==> config.mk <==
export PLATFORM = asap7
export DESIGN_NAME = pwm_multi_flat
export DESIGN_NICKNAME = d
export VERILOG_FILES = /design/src/rtl/pwm_multi_if.sv /design/src/rtl/pwm_multi.sv /design/src/flat_wrapper.sv
export SDC_FILE = /design/constraint.sdc
export NUM_CORES = 1
export LEC_CHECK = 0
export ABC_AREA = 1
export BUFFER_PORTS_ARGS = -buffer_cell BUFx4_ASAP7_75t_R
export CORE_MARGIN = 1.5
export CORE_UTILIZATION = 40
export CORNER = TC
export CTS_CLUSTER_DIAMETER = 30
export DETAILED_ROUTE_END_ITERATION = 10
export HOLD_SLACK_MARGIN = 3.0
export PLACE_DENSITY = 0.61
export SLEW_MARGIN = 40
export SYNTH_ARGS = -nofsm -noshare
export SYNTH_HDL_FRONTEND = slang
export SYNTH_SLANG_ARGS = --single-unit
==> constraint.sdc <==
# times in ps, capacitances in fF
create_clock -name clk -period 475 [get_ports clk]
set_clock_uncertainty 20 [all_clocks]
set_input_delay 142.5 -clock clk [delete_from_list [all_inputs] [get_ports clk]]
set_output_delay 142.5 -clock clk [all_outputs]
set_load 2 [all_outputs]
==> src/rtl/pwm_multi_if.sv <==
// rtl/pwm_multi_if.sv - configuration bus carrying shadow-register writes into pwm_multi
interface pwm_multi_if #(
  parameter int N_CH  = 4,
  parameter int WIDTH = 16
);
  logic                    cfg_wr;
  logic                    center_mode;
  logic [WIDTH-1:0]        period;
  logic [N_CH*WIDTH-1:0]   duty;
  logic [N_CH-1:0]         polarity;

  modport master (
    output cfg_wr, center_mode, period, duty, polarity
  );

  modport slave (
    input cfg_wr, center_mode, period, duty, polarity
  );
endinterface

==> src/rtl/pwm_multi.sv <==
// rtl/pwm_multi.sv - multi-channel PWM with shared counter and boundary-synchronised shadow registers
module pwm_multi #(
  parameter int N_CH  = 4,
  parameter int WIDTH = 16
) (
  input  logic            clk,
  input  logic            reset_n,
  input  logic            enable_i,
  pwm_multi_if.slave      cfg,
  output logic [N_CH-1:0] pwm_out_o,
  output logic            period_end_o,
  output logic            update_pending_o
);

  logic                  sh_mode_q, act_mode_q;
  logic [WIDTH-1:0]      sh_period_q, act_period_q;
  logic [N_CH*WIDTH-1:0] sh_duty_q, act_duty_q;
  logic [N_CH-1:0]       sh_pol_q, act_pol_q;

  logic                  pending_q, pending_d;
  logic [WIDTH-1:0]      cnt_q, cnt_d;
  logic                  dir_down_q, dir_down_d;
  logic [N_CH-1:0]       pwm_q, pwm_d;
  logic                  pe_q, pe_d;

  logic                  p_zero, tc, load;
  logic [WIDTH-1:0]      p_last;

  assign p_zero = (act_period_q == '0);
  assign p_last = act_period_q - WIDTH'(1);
  assign tc     = p_zero || (act_mode_q ? (dir_down_q && (cnt_q == '0))
                                        : (cnt_q == p_last));
  // While idle the active set follows the shadow so enable starts with current values.
  assign load   = pending_q && (tc || !enable_i);

  always_comb begin
    cnt_d      = cnt_q;
    dir_down_d = dir_down_q;
    if (!enable_i || tc) begin
      cnt_d      = '0;
      dir_down_d = 1'b0;
    end else if (!act_mode_q) begin
      cnt_d = cnt_q + WIDTH'(1);
    end else if (!dir_down_q) begin
      if (cnt_q == p_last) dir_down_d = 1'b1;
      else                 cnt_d      = cnt_q + WIDTH'(1);
    end else begin
      cnt_d = cnt_q - WIDTH'(1);
    end
  end

  always_comb begin
    pwm_d = '0;
    for (int k = 0; k < N_CH; k++) begin
      pwm_d[k] = act_pol_q[k];
      if (enable_i && !p_zero && (cnt_q < act_duty_q[k*WIDTH +: WIDTH]))
        pwm_d[k] = ~act_pol_q[k];
    end
    pe_d      = tc && enable_i;
    pending_d = cfg.cfg_wr ? 1'b1 : (load ? 1'b0 : pending_q);
  end

  always_ff @(posedge clk or negedge reset_n) begin
    if (!reset_n) begin
      sh_mode_q    <= 1'b0;
      sh_period_q  <= '0;
      sh_duty_q    <= '0;
      sh_pol_q     <= '0;
      act_mode_q   <= 1'b0;
      act_period_q <= '0;
      act_duty_q   <= '0;
      act_pol_q    <= '0;
      pending_q    <= 1'b0;
      cnt_q        <= '0;
      dir_down_q   <= 1'b0;
      pwm_q        <= '0;
      pe_q         <= 1'b0;
    end else begin
      if (cfg.cfg_wr) begin
        sh_mode_q   <= cfg.center_mode;
        sh_period_q <= cfg.period;
        sh_duty_q   <= cfg.duty;
        sh_pol_q    <= cfg.polarity;
      end
      // Transfer reads the registered shadow, so a write in the same cycle waits one period.
      if (load) begin
        act_mode_q   <= sh_mode_q;
        act_period_q <= sh_period_q;
        act_duty_q   <= sh_duty_q;
        act_pol_q    <= sh_pol_q;
      end
      pending_q  <= pending_d;
      cnt_q      <= cnt_d;
      dir_down_q <= dir_down_d;
      pwm_q      <= pwm_d;
      pe_q       <= pe_d;
    end
  end

  assign pwm_out_o        = pwm_q;
  assign period_end_o     = pe_q;
  assign update_pending_o = pending_q;

endmodule

==> src/flat_wrapper.sv <==
// flat-port wrapper written by rule: the top's interface ports become plain ports
module pwm_multi_flat 
#(
  parameter int N_CH  = 4,
  parameter int WIDTH = 16
)
  (clk, reset_n, enable_i, pwm_out_o, period_end_o, update_pending_o, cfg_cfg_wr, cfg_center_mode, cfg_period, cfg_duty, cfg_polarity);
  pwm_multi_if #(.N_CH(N_CH), .WIDTH(WIDTH)) cfg_i ();
  input  logic clk;
  input  logic reset_n;
  input  logic enable_i;
  output logic [N_CH-1:0] pwm_out_o;
  output logic period_end_o;
  output logic update_pending_o;
  input wire logic [$bits(cfg_i.cfg_wr)-1:0] cfg_cfg_wr;
  input wire logic [$bits(cfg_i.center_mode)-1:0] cfg_center_mode;
  input wire logic [$bits(cfg_i.period)-1:0] cfg_period;
  input wire logic [$bits(cfg_i.duty)-1:0] cfg_duty;
  input wire logic [$bits(cfg_i.polarity)-1:0] cfg_polarity;
  assign cfg_i.cfg_wr = cfg_cfg_wr;
  assign cfg_i.center_mode = cfg_center_mode;
  assign cfg_i.period = cfg_period;
  assign cfg_i.duty = cfg_duty;
  assign cfg_i.polarity = cfg_polarity;
  pwm_multi #(.N_CH(N_CH), .WIDTH(WIDTH)) u_core (.clk(clk), .reset_n(reset_n), .enable_i(enable_i), .cfg(cfg_i), .pwm_out_o(pwm_out_o), .period_end_o(period_end_o), .update_pending_o(update_pending_o));
endmodule
==> results of run 1 <==
worst max path at each step:
stage | from | end | slack, ps | cells past startpoint
after floorplan | u_core.act_period_q[1] | u_core.act_period_q[12] | 2 | 16
after global placement | u_core.act_period_q[5] | u_core.act_duty_q[18] | -3 | 15
after detailed placement | u_core.act_period_q[5] | u_core.act_duty_q[8] | -8 | 15
after CTS | u_core.act_period_q[1] | u_core.act_duty_q[60] | -0.05 | 17
after global routing | u_core.act_period_q[1] | u_core.act_duty_q[9] | -3 | 16
final | u_core.act_period_q[0] | u_core.act_duty_q[2] | 5 | 16
area by class of cell:
class | count | area, um2 | area share
flip-flops and latches | 193 | 73.16 | 0.3643
clock inverters | 10 | 1.123 | 0.005591
tie cells | 193 | 8.442 | 0.04204
multi-input cells | 775 | 80.88 | 0.4027
repair buffers | 208 | 22.03 | 0.1097
inverters | 156 | 6.867 | 0.03420
well taps | 148 | 4.316 | 0.02149
clock buffers | 22 | 3.995 | 0.01989
state kept, by name, indices dropped and copies added (netlist names), 4 cells and up:
signal and cells:
u_core.cnt_q 16, u_core.act_period_q 16, u_core.act_duty_q 64, u_core.sh_period_q 16
u_core.pwm_out_o 4, u_core.sh_pol_q 4, u_core.act_pol_q 4, u_core.sh_duty_q 64
power groups by stage:
stage               Combinational (mW)  Clock [mW]  Sequential (mW)
finish                           0.370       0.368            0.486
global route                     0.389       0.391            0.489
CTS                              0.367       0.376            0.486
detailed placement               0.350           0            0.495
global placement                 0.348           0            0.495
floorplan                        0.273           0            0.488
Yosys cell counts (all sizes together):
library cell,count
OR3,6
AOI211,3
NOR3,13
OR5,1
OA211,4
AO22,13
OR4,7
MAJ,7
XNOR2,11
TIEHI,1
AOI221,2
AO32,2
AND3,17
INV,156
AOI21,20
DFFASRHQN,193
BUF,56
AND4,2
NOR2,164
XOR2,22
AND5,3
AND2,31
AO21,115
NAND2,154
NAND3,29
AOI22,16
OAI21,122
OR2,2
OA21,9
cells by family after synthesis:
| family | share of synthesized area |
|---|---|
| AO/OA/AOI/OAI | 0.2002 |
| buffers and inverters | 0.07225 |
| other | 0.0002637 |
| AND/OR/NAND/NOR | 0.2487 |
| XOR/XNOR | 0.03191 |
| flip-flops | 0.4411 |
| adder cells (fa/ha/maj) | 0.005537 |
critical path, stage by stage (launching register included):
cell	delay, ps
DFFASRHQNx1	70
NAND2x2	29
NOR2x2	30
NAND2x2	28
BUFx3	24
OAI21x1	11
NAND3x1	21
NAND2x1	16
NAND2x1	15
NOR2x1	17
NAND3x1	24
OAI21x1	17
OAI21x1	23
BUFx6f	24
BUFx24	26
NAND2x1	21
OAI21x1	11
per-stage QoR:
step	power (mW)	instance area (um2)	hold WS (ps)	worst slack, ps	util
global placement	0.8425	192.1	37.80	-3.037	0.4736
CTS	1.229	200.2	31.51	-0.04807	0.4936
detailed placement	0.8449	192.1	38.34	-8.001	0.4736
finish	1.223	200.8	23.01	4.690	0.4950
floorplan	0.7613	174.3	36.74	2.331	-
global route	1.269	200.8	25.26	-3.055	0.4950
timing repair:
action | in CTS | in global routing
pin swaps | 11 | 6
setup endpoints to repair | 62 | 56
resized for setup | 12 | 2
cloned | 3 | 0
setup buffers | 18 | 5
metal layers:
layer	routed length (um)	part of all wire	vias up
M1	-	-	4324
M2	1529	0.41	6393
M3	1761	0.48	479
M4	290	0.078	87
M5	117	0.032	0
M6	0	0	0
M7	0	0	-
==> metrics.md, run 1 <==
| Metric | Value |
|---|---|
| Outcome | `completed` |
| Length of the first detailed-routing pass in iterations | `4` |
| Ranking of synthesized cells by area | `DFFASRHQNx1, OAI21x1, NOR2x1` |
| Sinks on the clock net | `193` |
| Total of fill cells in the finished design | `2188` |
| Classification of the worst setup path | `reg -> reg` |
| Number of pins exceeding their max-slew limit in the final report | `0` |
| Area of the core | `405.7 um2` |
| Sequential share of power | `0.397` |
| Dominant cell type by area after synthesis | `DFFASRHQNx1` |
| Ports | `95` |
| Pin count of the biggest net entering global routing | `58` |
| Nets | `1633` |
| Worst EP required | `526 ps` |
| Worst Path Max Fanout | `31` |
| DRC violation count after routing | `0` |
| Max rail drop VDD | `0.002539 V` |
| Sequential cell area fraction in the yosys report | `0.4411` |
| First-pass GRT wire length | `5709 um` |
| R2r worst-path depth | `16` |
| Startpoint of the lowest-slack hold path | `u_core.sh_period_q[15]` |
| Worst Hold Depth | `1` |
| Worst-skew pair later-pin latency | `102 ps` |
| Root Buffer Master | `BUFx4` |
| # placed instances | `1647` |
| Worst rel slew slack | `0.4098` |
| Number of cells in the finished layout apart from fillers | `1705` |
| Vias per cell | `6.618` |
| Number of synthesized register bits | `193` |
| TritonCTS clock tree | `built` |
| Layer with the highest usage after global routing | `M2` |
| FP Rows | `74` |
| Switch share | `0.3570` |
| Yosys top cell area share | `0.4411` |
| Worst Hold Path EP | `u_core.act_period_q[15]` |
| Overall track demand over capacity in global routing | `0.08525` |
| Antenna Nets Post-Route | `0` |
| Clock-pin slew on the worst setup and hold paths | `19 ps` |
| Reg2reg setup slack | `5 ps` |
| Reg2Reg Capture Point | `u_core.act_duty_q[2]` |
| Post-synthesis instance area | `165.9 um2` |
| Synth unique cells | `37` |
| Count of input and output buffers | `94` |
| Worst Tran Pin Value | `188.9 ps` |
| Number of buffers on the longest clock path | `2` |
| Internal power | `0.7863 mW` |
| Switch Pwr | `0.4366 mW` |
| Count of mapped cells out of synthesis | `1181` |
| Hold bufs inserted after CTS | `0` |
| Detailed-route via count | `11283` |
| FF-to-FF Start | `u_core.act_period_q[0]` |
| Leakage Power | `140.1 nW` |
| Commonest non-fill, non-tap cells in the layout | `DFFASRHQNx1, TIEHIx1, NOR2x1, INVx1, NAND2x1` |
| Critical Path End Type | `flip-flop` |
| CTS H-tree depth | `4` |
| HPWL reported at the end of detailed placement | `2723 um` |
| RD Place Congestion | `0.5732` |
| Pwr dens | `6090 nW/um2` |
| Layout area overhead | `21.06%` |
| Share of cells above drive strength 1 | `0.2164` |
| Drt wl/cell | `2.169 um` |
| Global Route M4 Usage | `0.02618` |
| Final setup violation count | `0` |
| Worst EP arrival | `522 ps` |
| Total CTS buffers | `17` |
| Die Footprint | `545.8 um2` |
| Number of global-route vias before repair | `10465` |
| Die extent in y | `23.36 um` |
| Classification of the worst-slack hold path | `reg -> reg` |
| M2 Track Usage GR | `0.2049` |
| Logic pwr share | `0.302` |
| Setup repair after global routing missed its margin | `yes` |
| Final TNS setup | `0 ps` |
| Effective utilization at floorplan | `0.4089` |
| Starting DRT DRC Count | `198` |
| WL final | `3698 um` |
| Horiz. Die Dim | `23.36 um` |
| Max Cap Violations | `0` |
| Portion of total power attributed to the clock network | `0.301` |
| Final hold violation count | `0` |
| Leftover overflow at the end of global routing | `0` |
| Number of antenna diodes | `0` |
| Average cell area after synthesis | `0.1405 um2` |
| Crit start category | `flip-flop` |
| Period minus WS final | `470.3 ps` |
| Post-route clock period utilization | `0.9901` |
| Maximum achievable frequency | `2126 MHz` |
| M3 global-route usage | `0.1635` |
| Number of warning messages in the yosys log | `1` |
No activity file was read; power rests on OpenSTA's default activity.
==> run 2: changes to the inputs <==
--- a/config.mk
+++ b/config.mk
@@ -6,14 +6,14 @@
 export NUM_CORES = 1
 export LEC_CHECK = 0
 export ABC_AREA = 1
-export BUFFER_PORTS_ARGS = -buffer_cell BUFx4_ASAP7_75t_R
 export CORE_MARGIN = 1.5
 export CORE_UTILIZATION = 40
 export CORNER = TC
 export CTS_CLUSTER_DIAMETER = 30
 export DETAILED_ROUTE_END_ITERATION = 10
+export DONT_BUFFER_PORTS = 1
 export HOLD_SLACK_MARGIN = 3.0
-export PLACE_DENSITY = 0.61
+export PLACE_DENSITY = 0.59
 export SLEW_MARGIN = 40
 export SYNTH_ARGS = -nofsm -noshare
 export SYNTH_HDL_FRONTEND = slang
==> run 2 against run 1 <==
Against the previous run:
- non-clock buffer count down 132
- design area shrank 6.0%
- core utilization down 3.0 points
- first-iteration DRC count increased by 34%
- register-to-register slack better by 13 ps
==> metrics.md, run 2 (synthesis results as in run 1) <==
| Metric | Value |
|---|---|
| Leftover overflow at the end of global routing | `0` |
| Number of antenna diodes | `0` |
| Horiz. Die Dim | `23.36 um` |
| Die Footprint | `545.8 um2` |
| Final setup violation count | `0` |
| Overall track demand over capacity in global routing | `0.08092` |
| WL final | `3542 um` |
| FP Rows | `74` |
| Length of the first detailed-routing pass in iterations | `4` |
| Worst EP required | `527 ps` |
| Fin Hold WS | `23.07 ps` |
| Total length of routed M3 wires | `1615 um` |
| Drt wl/cell | `2.252 um` |
| Max Cap Violations | `0` |
| Worst rel slew slack | `0.4309` |
| M4 routed WL | `308 um` |
| Root Buffer Master | `BUFx4` |
| Number of pins exceeding their max-slew limit in the final report | `0` |
| Critical Path End Type | `flip-flop` |
| Overall power | `1.196 mW` |
| Leakage Power | `123.8 nW` |
| Routed length on M2 | `1453 um` |
| Fraction of the core area covered by cells at the end of the flow | `0.4653` |
| Area of the core | `405.7 um2` |
| Leading registers by flop count | `u_core.act_duty_q: 64 flops, u_core.sh_duty_q: 64 flops` |
| Worst Tran Pin Value | `182.1 ps` |
| Outcome | `completed` |
| Number of buffers on the longest clock path | `2` |
| Setup slack after layout | `17.56 ps` |
| Post-route clock period utilization | `0.9630` |
| Pwr dens | `6336 nW/um2` |
| CTS H-tree depth | `4` |
| Share of cells above drive strength 1 | `0.1453` |
| Number of global-route vias before repair | `9605` |
| Vias per cell | `6.780` |
| Ports | `95` |
| Worst Path Max Fanout | `24` |
| RD Place Congestion | `0.5676` |
| Classification of the worst-slack hold path | `in -> async` |
| Maximum achievable frequency | `2186 MHz` |
| Antenna Nets Post-Route | `0` |
| Final hold violation count | `0` |
| Worst-skew pair later-pin latency | `94 ps` |
| First-pass GRT wire length | `5384 um` |
| Worst EP arrival | `510 ps` |
| Pre-CTS worst setup slack | `9.318 ps` |
| Period minus WS final | `457.4 ps` |
| Sinks on the clock net | `193` |
| Starting DRT DRC Count | `266` |
| TritonCTS clock tree | `built` |
| Reg2reg setup slack | `18 ps` |
| Clock-pin slew on the worst setup and hold paths | `19 ps` |
| Classification of the worst setup path | `reg -> reg` |
| Nets | `1501` |
| Effective utilization at floorplan | `0.4089` |
| Pin count of the biggest net entering global routing | `194` |
| Detailed-route via count | `10665` |
| Crit start category | `flip-flop` |
| Layout area overhead | `13.80%` |
| Placement Cell Area | `180.0 um2` |
| Total CTS buffers | `17` |
| Commonest non-fill, non-tap cells in the layout | `DFFASRHQNx1, TIEHIx1, NOR2x1, INVx1, NAND2x1` |
| DRC violation count after routing | `0` |
| Finished layout cell area | `188.8 um2` |
| Max rail drop VDD | `0.003391 V` |
| Count of input and output buffers | `0` |
| Total of fill cells in the finished design | `2112` |
| HPWL reported at the end of detailed placement | `2532 um` |
| Die extent in y | `23.36 um` |
[run 2: cell count changes in the layout (fill, tap and decap cells not counted), sizes merged]
cell	previous run	this run
BUF	230	96
CKINVDC	1	5
INV	165	163
[run 2: through the flow]
step           instances  setup TNS (ps)
2_1_floorplan       1373               0
3_3_place_gp        1534               0
3_5_place_dp        1534               0
4_1_cts             1566               0
5_1_grt             1573         -0.1549
6_report            1573               0
[run 2: power by group]
group	internal [mW]	leakage [nW]	switching, mW
logic	0.136	83.9	0.191
clock network	0.183	7.41	0.202
registers	0.435	32.4	0.0488
total	0.754	124	0.442
[run 2: worst max-delay path, stage by stage, from the launching register on]
cell,delay [ps]
DFFASRHQNx1,70
NAND2x2,26
BUFx3,25
NOR2x1,15
BUFx3,24
INVx1,11
AOI21x1,11
OAI21x1,20
NOR3x1,24
NAND2x1,19
NOR2x1,16
NAND3x1,22
OAI21x1,17
OAI21x1,22
BUFx6f,27
BUFx12f,28
NAND2x1,16
OAI21x1,9
[run 2: repair_timing]
action                                 4_1_cts  5_1_grt
setup buffers                                0        2
hold buffers                                 0        1
endpoints found under the hold margin        0        8
resized for setup                            0        9
setup endpoints to repair                    0       63
[run 2: routing by layer]
metal | vias up | track usage
M5 | 2 | 0.03010
M4 | 86 | 0.02297
M6 | 0 | 0
M7 | - | 0
M3 | 493 | 0.1482
M1 | 4061 | -
M2 | 6023 | 0.1986
[run 2: cell type report]
type	instances	area (um2)	area share
Multi-Input combinational cell	775	80.93	0.4287
Sequential cell	193	73.16	0.3876
Timing Repair Buffer	76	8.821	0.04673
Tie cell	193	8.442	0.04472
Inverter	156	6.882	0.03646
Tap cell	148	4.316	0.02286
Clock buffer	20	3.820	0.02024
Clock inverter	12	2.391	0.01267
[run 2: worst paths after layout]
check | start | end | cells past startpoint
worst max-delay path | u_core.act_period_q[1] | u_core.act_duty_q[34] | 17
worst min-delay path | reset_n | u_core.sh_duty_q[10] | 1
worst max register to register | u_core.act_period_q[1] | u_core.act_duty_q[34] | 17
worst min register to register | u_core.sh_duty_q[34] | u_core.act_duty_q[34] | 1
max in group asynchronous | reset_n | u_core.pwm_out_o[1] | 2
min in group clk | enable_i | u_core.period_end_o | 1
==> run 3: changes to the inputs <==
--- a/config.mk
+++ b/config.mk
@@ -5,7 +5,6 @@
 export SDC_FILE = /design/constraint.sdc
 export NUM_CORES = 1
 export LEC_CHECK = 0
-export ABC_AREA = 1
 export CORE_MARGIN = 1.5
 export CORE_UTILIZATION = 40
 export CORNER = TC
==> run 3 against run 2 <==
Against the previous run:
- sequential share of layout area rose by 3.9 points
- combinational power shrank 31%
- power shrank 6.1%
- routed wire length is 9.7% lower
- sequential cell count is the same
- clock power grew 1%
- sequential power increased by 5.0%
- global-route usage decreased by 0.57 points
- fmax down 0.83%
- die area shrank 5.6%
- non-clock buffer count is 30 lower
- core utilization fell by 1.6 points
- critical path type unchanged
- largest power group unchanged
==> metrics.md, run 3 <==
| Metric | Value |
|---|---|
| Average cell area after synthesis | `0.1585 um2` |
| Fraction of the core area covered by cells at the end of the flow | `0.4491` |
| Overall track demand over capacity in global routing | `0.07522` |
| Critical path capture point | `u_core.act_duty_q[32]` |
| # placed instances | `1287` |
| Async SR Flop Fraction | `1.000` |
| Combinational family with the most area after synthesis | `compound AO/OA/AOI/OAI gates` |
| Outcome | `completed` |
| Setup slack after layout | `13.74 ps` |
| Sinks on the clock net | `193` |
| Reg2Reg Capture Point | `u_core.act_duty_q[32]` |
| Nets | `1253` |
| M4 routed WL | `225 um` |
| Finished layout cell area | `171.6 um2` |
| R2r worst-path depth | `9` |
| CTS H-tree depth | `4` |
| Layout area overhead | `10.61%` |
| Total of fill cells in the finished design | `1940` |
| Pre-CTS worst setup slack | `25.67 ps` |
| Leakage Power | `115.0 nW` |
| Fin Hold WS | `23.71 ps` |
| Worst rel slew slack | `0.3762` |
| Post-synthesis share of cell area spent on and, or, nand and nor gates | `0.1879` |
| Classification of the worst setup path | `reg -> reg` |
| Crit-path max cell delay | `61 ps` |
| Area of the core | `382.1 um2` |
| Drt wl/cell | `2.420 um` |
| Number of synthesized register bits | `193` |
| Top cell types by occurrence after synthesis | `DFFASRHQNx1, AND2x2, AO21x1, NOR2x1, AOI22x1` |
| Ranking of synthesized cells by area | `DFFASRHQNx1, AOI22x1, AND2x2` |
| Worst EP arrival | `507 ps` |
| Worst EP required | `520 ps` |
| Reg2reg setup slack | `14 ps` |
| FP Rows | `72` |
| TritonCTS clock tree | `built` |
| Number of antenna diodes | `0` |
| Antenna Nets Post-Route | `0` |
| Length of the first detailed-routing pass in iterations | `6` |
| Leading registers by flop count | `u_core.act_duty_q: 64 flops, u_core.sh_duty_q: 64 flops` |
| Dominant cell type by area after synthesis | `DFFASRHQNx1` |
| Post-synthesis compound-gate area fraction | `0.2099` |
| Worst-skew pair later-pin latency | `96 ps` |
| Crit path cell chain | `AND4x2, AND5x1, XNOR2x2, OA211x2, AND5x1, AO33x2, OR2x2, BUFx6f, AOI22x1` |
| Number of setup buffers added after CTS | `0` |
| Worst Tran Pin Value | `199.6 ps` |
| Vias per cell | `7.512` |
| Overall power | `1.123 mW` |
| Worst Path Max Fanout | `27` |
| Post-route clock period utilization | `0.9711` |
| Count of input and output buffers | `0` |
| First-pass GRT wire length | `4876 um` |
| Synthesized-area fraction occupied by xor and xnor cells | `0.05375` |
| Root Buffer Master | `BUFx4` |
| Crit start category | `flip-flop` |
| Synth unique cells | `39` |
| Detailed-route via count | `9923` |
| Horiz. Die Dim | `22.70 um` |
| Yosys top cell area share | `0.4715` |
| Setup repair after global routing missed its margin | `no` |
| Starting DRT DRC Count | `343` |
| FF-to-FF Start | `u_core.act_period_q[2]` |
| Cell with the most instances after synthesis | `DFFASRHQNx1` |
| RD Place Congestion | `0.5571` |
| Die extent in y | `22.70 um` |
| Number of warning messages in the yosys log | `1` |
| Effective utilization at floorplan | `0.4061` |
| Total CTS buffers | `17` |
| Commonest non-fill, non-tap cells in the layout | `DFFASRHQNx1, TIEHIx1, AND2x2, AO21x1, NOR2x1` |
| Number of cells in the finished layout apart from fillers | `1321` |
| Final TNS setup | `0 ps` |
| Count of mapped cells out of synthesis | `979` |
| Sequential cell area fraction in the yosys report | `0.4715` |
| Final setup violation count | `0` |
| Main flop type after synthesis | `DFFASRHQNx1` |
| Number of global-route vias before repair | `8699` |
| Hold bufs inserted after CTS | `0` |
| Critical Path End Type | `flip-flop` |
| Resized cells post-CTS | `0` |
| WL final | `3197 um` |
| Routed length on M2 | `1221 um` |
| Placement Cell Area | `165.2 um2` |
| Maximum achievable frequency | `2168 MHz` |
| Max Cap Violations | `0` |
| Die Footprint | `515.1 um2` |
| Clock-pin slew on the worst setup and hold paths | `18 ps` |
| Total length of routed M3 wires | `1612 um` |
| CP dominant cell by count | `AND5x1` |
| Worst setup path startpoint | `u_core.act_period_q[2]` |
| Cell with the largest stage delay on the worst path | `DFFASRHQNx1` |
| Ports | `95` |
| Final hold violation count | `0` |
| DRC violation count after routing | `0` |
| Leftover overflow at the end of global routing | `0` |
| Number of pins exceeding their max-slew limit in the final report | `0` |
| Post-synthesis instance area | `155.2 um2` |
| Post-synthesis share of cell area spent on full adders, half adders and majority gates | `0.01945` |
| Number of buffers on the longest clock path | `2` |
| Share of cells above drive strength 1 | `0.2753` |
| Classification of the worst-slack hold path | `in -> async` |
| Max rail drop VDD | `0.002497 V` |
| HPWL reported at the end of detailed placement | `2242 um` |
| Period minus WS final | `461.3 ps` |
| Pwr dens | `6543 nW/um2` |
| Pin count of the biggest net entering global routing | `194` |
## run 3: cell types whose count changed in the layout (fill, tap and decap cells not counted), sizes merged, moves of 15 or more
cell / change
NOR2: -69
BUF: -29
INV: -106
OR3: +15
NAND2: -147
AOI22: +70
MAJ: +16
AND2: +80
XNOR2: +27
OAI21: -107
NAND3: -22
AND4: +16
## run 3: final cells by class
type | count | area, um2 | area share
well taps | 144 | 4.199 | 0.02447
clock inverters | 11 | 1.327 | 0.007731
multi-input cells | 666 | 73.10 | 0.4260
repair buffers | 46 | 5.132 | 0.02990
inverters | 47 | 2.070 | 0.01206
tie cells | 193 | 8.442 | 0.04919
flip-flops and latches | 193 | 73.16 | 0.4263
clock buffers | 21 | 4.184 | 0.02438
## run 3: per-layer routing
metal	vias to the layer above	part of all wire	GRT usage
M7	-	0	0
M6	0	0	0
M5	2	0.043	0.02697
M4	105	0.070	0.02114
M3	502	0.50	0.1511
M2	5720	0.38	0.1698
M1	3594	-	-
## run 3: worst max-delay path, delay by kind of cell (launching register included)
kind | cells | cell delay, ps
and+or+nand+nor | 4 | 156
xor gates and xnor gates | 1 | 38
DFF | 1 | 61
buffers and inverters | 1 | 30
AOI/OAI and AO/OA | 3 | 109
## run 3: where the power goes
part	switching, mW	total (mW)	internal [mW]
Clock	0.192	0.389	0.196
Combinational	0.111	0.226	0.115
Sequential	0.0536	0.508	0.455
## run 3: cell families (layout without fill, tap and decap cells)
kind of cell,Yosys count,in the layout
AND/OR/NAND/NOR,316,316
XOR/XNOR,52,52
buffers and inverters,119,125
adder cells (fa/ha/maj),23,23
flip-flops,193,193
other,1,193
AO/OA/AOI/OAI,275,275
## run 3: how the worst min path moves through the flow
stage                          startpoint                     to  slack [ps]  cells after the start
floorplan           u_core.act_duty_q[33]  u_core.act_duty_q[33]          34                      1
global placement    u_core.act_duty_q[50]  u_core.act_duty_q[50]          36                      1
detailed placement  u_core.act_duty_q[50]  u_core.act_duty_q[50]          37                      1
CTS                               reset_n    u_core.sh_duty_q[4]           8                      0
global route                  cfg_duty[5]    u_core.sh_duty_q[5]          20                      1
finish                            reset_n    u_core.sh_duty_q[4]          24                      1
